File: src/rtl/mem_responder.sv
// mem_responder: memory-side responder holding 2**ADDR_WIDTH words of
// DATA_WIDTH bits. It services single-word reads and writes and inserts
// WAIT_STATES extra cycles between accepting a request and acknowledging it.
// After every reset it sweeps the whole array to zero before it accepts
// any request.
//
// Ports:
//   clk         - single clock; all logic updates on the rising edge
//   rst         - synchronous, active-high reset
//   read        - read request (sampled only while ready=1)
//   write       - write request (sampled only while ready=1)
//   addr        - request address
//   data_in     - write data
//   data_out    - read data; valid while ack=1 after a read, then held
//   ready       - responder accepts a request on this cycle's edge
//   ack         - one-cycle pulse: the accepted request has completed
//   err         - one-cycle pulse: read and write were both high in IDLE
//   dbg_state_o - current FSM state (0=CLEAR 1=IDLE 2=WAIT 3=DONE)
//
// Handshake: a request is accepted on a rising edge where ready=1 and
// exactly one of read/write is high. The initiator holds the request
// until it sees ready=1 at an edge; requests made while ready=0 are
// dropped. Once accepted, addr and data_in are latched, so the inputs
// may change freely. ack pulses for exactly one cycle, and ready returns
// on the cycle after ack.
module mem_responder #(
    parameter int ADDR_WIDTH  = 5,
    parameter int DATA_WIDTH  = 8,
    parameter int WAIT_STATES = 0
) (
    input  logic                  clk,
    input  logic                  rst,
    input  logic                  read,
    input  logic                  write,
    input  logic [ADDR_WIDTH-1:0] addr,
    input  logic [DATA_WIDTH-1:0] data_in,
    output logic [DATA_WIDTH-1:0] data_out,
    output logic                  ready,
    output logic                  ack,
    output logic                  err,
    output logic [1:0]            dbg_state_o
);

    localparam int DEPTH = 2 ** ADDR_WIDTH;
    // The sweep counter has one spare bit, so the compare against
    // DEPTH-1 never has to rely on a wrap-around.
    localparam logic [ADDR_WIDTH:0] LAST_ADDR = (ADDR_WIDTH + 1)'(DEPTH - 1);
    localparam logic [3:0]          WS_LOAD   = 4'(WAIT_STATES);
    localparam bit                  NO_WAIT   = (WAIT_STATES == 0);

    typedef enum logic [1:0] {
        S_CLEAR = 2'd0,
        S_IDLE  = 2'd1,
        S_WAIT  = 2'd2,
        S_DONE  = 2'd3
    } state_t;

    state_t                  state_q, state_d;
    logic [ADDR_WIDTH:0]     count_q, count_d;
    logic [3:0]              wait_q, wait_d;
    logic                    op_wr_q, op_wr_d;
    logic [ADDR_WIDTH-1:0]   addr_q, addr_d;
    logic [DATA_WIDTH-1:0]   wdata_q, wdata_d;
    logic [DATA_WIDTH-1:0]   dout_q, dout_d;
    logic                    err_q, err_d;

    logic [DATA_WIDTH-1:0]   mem [DEPTH];

    logic                    mem_we;
    logic [ADDR_WIDTH-1:0]   mem_waddr;
    logic [DATA_WIDTH-1:0]   mem_wdata;
    logic                    rd_en;
    logic [ADDR_WIDTH-1:0]   rd_addr;

    always_comb begin
        state_d   = state_q;
        count_d   = count_q;
        wait_d    = wait_q;
        op_wr_d   = op_wr_q;
        addr_d    = addr_q;
        wdata_d   = wdata_q;
        dout_d    = dout_q;
        err_d     = 1'b0;
        mem_we    = 1'b0;
        mem_waddr = addr_q;
        mem_wdata = wdata_q;
        rd_en     = 1'b0;
        rd_addr   = addr_q;

        case (state_q)
            S_CLEAR: begin
                mem_we    = 1'b1;
                mem_waddr = count_q[ADDR_WIDTH-1:0];
                mem_wdata = '0;
                count_d   = count_q + 1'b1;
                if (count_q == LAST_ADDR) begin
                    state_d = S_IDLE;
                end
            end

            S_IDLE: begin
                if (read && write) begin
                    // Illegal request: report it and stay available.
                    err_d = 1'b1;
                end else if (read || write) begin
                    op_wr_d = write;
                    addr_d  = addr;
                    wdata_d = data_in;
                    if (NO_WAIT) begin
                        // Without wait states the access completes on the
                        // accepting edge, so use the live inputs directly.
                        state_d = S_DONE;
                        if (write) begin
                            mem_we    = 1'b1;
                            mem_waddr = addr;
                            mem_wdata = data_in;
                        end else begin
                            rd_en   = 1'b1;
                            rd_addr = addr;
                        end
                    end else begin
                        wait_d  = WS_LOAD;
                        state_d = S_WAIT;
                    end
                end
            end

            S_WAIT: begin
                if (wait_q == 4'd1) begin
                    state_d = S_DONE;
                    if (op_wr_q) begin
                        mem_we = 1'b1;
                    end else begin
                        rd_en = 1'b1;
                    end
                end else begin
                    wait_d = wait_q - 4'd1;
                end
            end

            S_DONE: begin
                state_d = S_IDLE;
            end

            default: begin
                state_d = S_CLEAR;
                count_d = '0;
            end
        endcase

        if (rd_en) begin
            dout_d = mem[rd_addr];
        end
    end

    always_ff @(posedge clk) begin
        if (rst) begin
            state_q <= S_CLEAR;
            count_q <= '0;
            wait_q  <= '0;
            op_wr_q <= 1'b0;
            addr_q  <= '0;
            wdata_q <= '0;
            dout_q  <= '0;
            err_q   <= 1'b0;
        end else begin
            state_q <= state_d;
            count_q <= count_d;
            wait_q  <= wait_d;
            op_wr_q <= op_wr_d;
            addr_q  <= addr_d;
            wdata_q <= wdata_d;
            dout_q  <= dout_d;
            err_q   <= err_d;
        end
    end

    // The array itself has no reset; the CLEAR sweep zeroes it. Reset
    // blocks writes, so an access aborted by reset never lands.
    always_ff @(posedge clk) begin
        if (!rst && mem_we) begin
            mem[mem_waddr] <= mem_wdata;
        end
    end

    assign data_out    = dout_q;
    assign ready       = (state_q == S_IDLE);
    assign ack         = (state_q == S_DONE);
    assign err         = err_q;
    assign dbg_state_o = state_q;

endmodule

File: config.mk
export PLATFORM = ihp-sg13g2
export DESIGN_NAME = mem_responder
export DESIGN_NICKNAME = d
export VERILOG_FILES = /design/src/rtl/mem_responder.sv
export SDC_FILE = /design/constraint.sdc
export NUM_CORES = 1
export LEC_CHECK = 0
export ABC_CLOCK_PERIOD_IN_PS = 1800
export BUFFER_PORTS_ARGS = -buffer_cell sg13g2_buf_2
export CAP_MARGIN = 20
export CORE_MARGIN = 20
export CORE_UTILIZATION = 62
export DETAILED_ROUTE_END_ITERATION = 8
export GPL_ROUTABILITY_DRIVEN = 0
export MAX_ROUTING_LAYER = Metal4
export PLACE_DENSITY = 0.89
export SLEW_MARGIN = 20
export SYNTH_ARGS = -nofsm -noshare
export SYNTH_HDL_FRONTEND = slang
export SYNTH_SLANG_ARGS = --single-unit
File: constraint.sdc
create_clock -name clk -period 1.8 [get_ports clk]
set_input_delay 0.18 -clock clk [delete_from_list [all_inputs] [get_ports clk]]
set_output_delay 0.18 -clock clk [all_outputs]
set_load 0.05 [all_outputs]
==> summary.txt <==
Run status
  – Status: finished clean

Pwr
  – Worst VDD drop: 6.854 mV
  – Sequential share of power: 59.7%
  – Clk pwr share: 34.4%
  – Leak: 932.7 nW
  – Total power per unit cell area: 489.4 nW/µm²
  – Internal power: 13.60 mW
  – Comb pwr share: 6.0%
  – Net Sw Frac: 16.82%
  – Switching power total: 2.751 mW

Hold path
  – Endpoint, Worst Hold: err
  – Worst hold-check path type: in -> reg
  – Hold Crit Start: write
  – Worst hold path cell count: 3

Synthesis
  – Register area share after synthesis: 51.77%
  – #FFs+latches synth: 291
  – Largest area contributor in the netlist: dfrbpq_1
  – Syn Area/Cell: 18.71 µm²
  – Netlist cell types: 38
  – Yosys warns: 1
  – Post-synthesis cell count: 1472
  – Synth top area cells: dfrbpq_1, mux2_1, mux4_1
  – Mapped Area: 27540 µm²
  – Share of the synthesized area in the top cell type: 51.77%

Setup path
  – R2R Path End: mem[19][5]
  – CP Launch Type: flip-flop
  – CP startpoint: dbg_state_o[0]
  – Worst-path fanout max: 8
  – FF-to-FF path depth: 12
  – Worst reg2reg path startpoint: dbg_state_o[0]
  – CP required: 1.96 ns
  – Type of the worst setup path: reg -> reg
  – FF-to-FF setup slack: 0.02 ns
  – Crit end category: flip-flop
  – Worst EP arrival: 1.94 ns

Global routing
  – Vias in the first global route: 12620
  – Maximum number of pins on one net before global-route repair: 9
  – First-pass GRT wire length: 96.27 mm
  – Gr ovfl total: 0
  – Antenna violations before repair: 0
  – GRT Total Usage: 18.52%

Run
  – Max_cap viols: 0

Detailed routing
  – Detailed Route Iter0 Violations: 1311
  – WL Metal3: 25.96 mm
  – Drt pass-1 iters: 5
  – Wl on Metal2: 32.22 mm
  – Routed wire per std cell: 33.53 µm
  – Final wirelength: 65.66 mm
  – Metal4 routed WL: 7.483 mm
  – Via-per-instance ratio: 6.841
  – Vias: 13390
  – ANT nets after route: 0
  – Residual DRC: 0
  – Uppermost layer routed: Metal4

Timing
  – Max-slew violations: 0
  – Period utilization: 99.03%
  – Final hold viol count: 0
  – FMAX: 0.5610 GHz
  – Final setup violation count: 0
  – Setup TNS: 0 ns
  – Worst hold margin: 0.05408 ns
  – Fin Clk Skew: 0.008689 ns
  – Slew HR: 82.54%
  – Post-layout min period: 1.783 ns
  – Max-fanout violation count: 0
  – Worst-margin pin slew: 0.4378 ns

Placed design
  – Placed Instance Area: 30980 µm²
  – Number of port buffers: 29
  – DPL Wire Length: 46.87 mm
  – Placed Cells: 1889

Finish
  – Share of cells above drive strength 1: 13.07%
  – Commonest cells after routing, fill and taps aside: tiehi, dfrbpq_1, a21oi_1, nor2_1, buf_1
  – Non-filler instance count after layout: 1958
  – Final nets: 1973
  – Finished layout cell area: 33400 µm²
  – Commonest non-fill, non-tap cell in the layout: tiehi
  – N_diodes: 0
  – Area delta synth->final: 21.31%

Clocking
  – CTS sink cnt: 291
  – CTS Buffer Depth: 3
  – Worst-Skew Late Latency: 0.32 ns
  – Clock Pin Slew Worst Setup and Hold Paths: 0.03 ns
  – Hold Buf Count CTS: 0
  – Clock root buffer: buf_8
  – CTS tree: built
  – Cts bufs inserted: 46
  – Htree depth: 3

Floorplanning
  – Core area: 43710 µm²
  – Std-Cell Rows: 55
  – I/O pin count: 30
  – Die ar.: 62880 µm²
  – Die Wd: 250.8 µm
  – Effective utilization at floorplan: 63.00%
  – Die Y-Extent: 250.8 µm
  – Tap cells: 0
stage by stage:
step	worst slack (ns)	utilization, %	power, mW
global placement	-0.01706	70.87	10.62
finish	0.01749	76.43	16.35
global route	-0.05819	76.43	16.68
floorplan	0.02352	-	10.40
CTS	-0.0002711	75.70	16.26
detailed placement	-0.08071	70.87	10.70
registers in the layout (all words and copies together) (netlist names):
register and flops:
dbg_state_o 2, count_q 6, data_out 8, err 1
wait_q 4, wdata_q 8, addr_q 5, mem 256
op_wr_q 1
per-layer routing:
| layer | vias up | GRT usage [%] |
|---|---|---|
| Metal3 | 1030 | 18.68 |
| Metal4 | 0 | 2.044 |
| Metal1 | 6142 | - |
| Metal2 | 6222 | 34.77 |
| Metal5 | - | - |
cell usage after synthesis (all sizes together):
cell type,number
a21oi,147
or3,5
or4,2
nor4,11
xnor2,6
nand2,108
nand3,53
nand4,46
inv,41
nand2b,28
and3,17
or2,1
nor3,15
tiehi,1
buf,152
a21o,17
mux2,130
nor2,165
a22oi,29
o21ai,79
nand3b,23
nor2b,11
a221oi,24
and2,25
dfrbpq,291
xor2,2
and4,7
mux4,36
cell type report:
type / instances / area, µm²
fillers: 1543 / 10300
flip-flops and latches: 291 / 14260
multi-input cells: 987 / 11480
repair buffers: 298 / 3260
inverters: 41 / 223.2
clock buffers: 50 / 2072
tie cells: 291 / 2112
power groups by stage:
stage,clock network (mW),logic (mW),registers [mW]
6_report,5.62,0.976,9.76
3_5_place_dp,0,0.898,9.81
2_1_floorplan,0,0.696,9.70
3_3_place_gp,0,0.835,9.78
5_1_grt,5.82,1.07,9.79
4_1_cts,5.60,0.923,9.74
logic make-up after synthesis:
kind of cell | synth area share (%)
compound gates | 10.66
xor+xnor | 0.4217
buf+inv | 6.728
flops | 51.77
mux | 13.55
other cells | 0.02636
simple gates | 16.85
what timing repair did:
action | CTS | global route
pin swaps | 1 | 18
resized for setup | 9 | 35
setup buffers | 1 | 18
setup endpoints to repair | 27 | 252
how the worst max path moves through the flow:
stage / slack (ns) / to
2_1_floorplan: 0.02 / data_out[0]
3_3_place_gp: -0.02 / data_out[1]
3_5_place_dp: -0.08 / data_out[3]
4_1_cts: -0.0003 / data_out[1]
5_1_grt: -0.06 / mem[31][0]
6_report: 0.02 / mem[19][5]
worst max-delay path: stages, from the launching register on:
cell      delay [ns]
dfrbpq_2        0.19
buf_8           0.08
buf_2           0.09
nor2_2          0.15
and2_1          0.17
a221oi_1        0.09
buf_2           0.14
or4_1           0.21
buf_8           0.10
nor2_2          0.13
buf_8           0.12
nor2_1          0.04
a21oi_1         0.12
(Power assumes the default switching activity.)
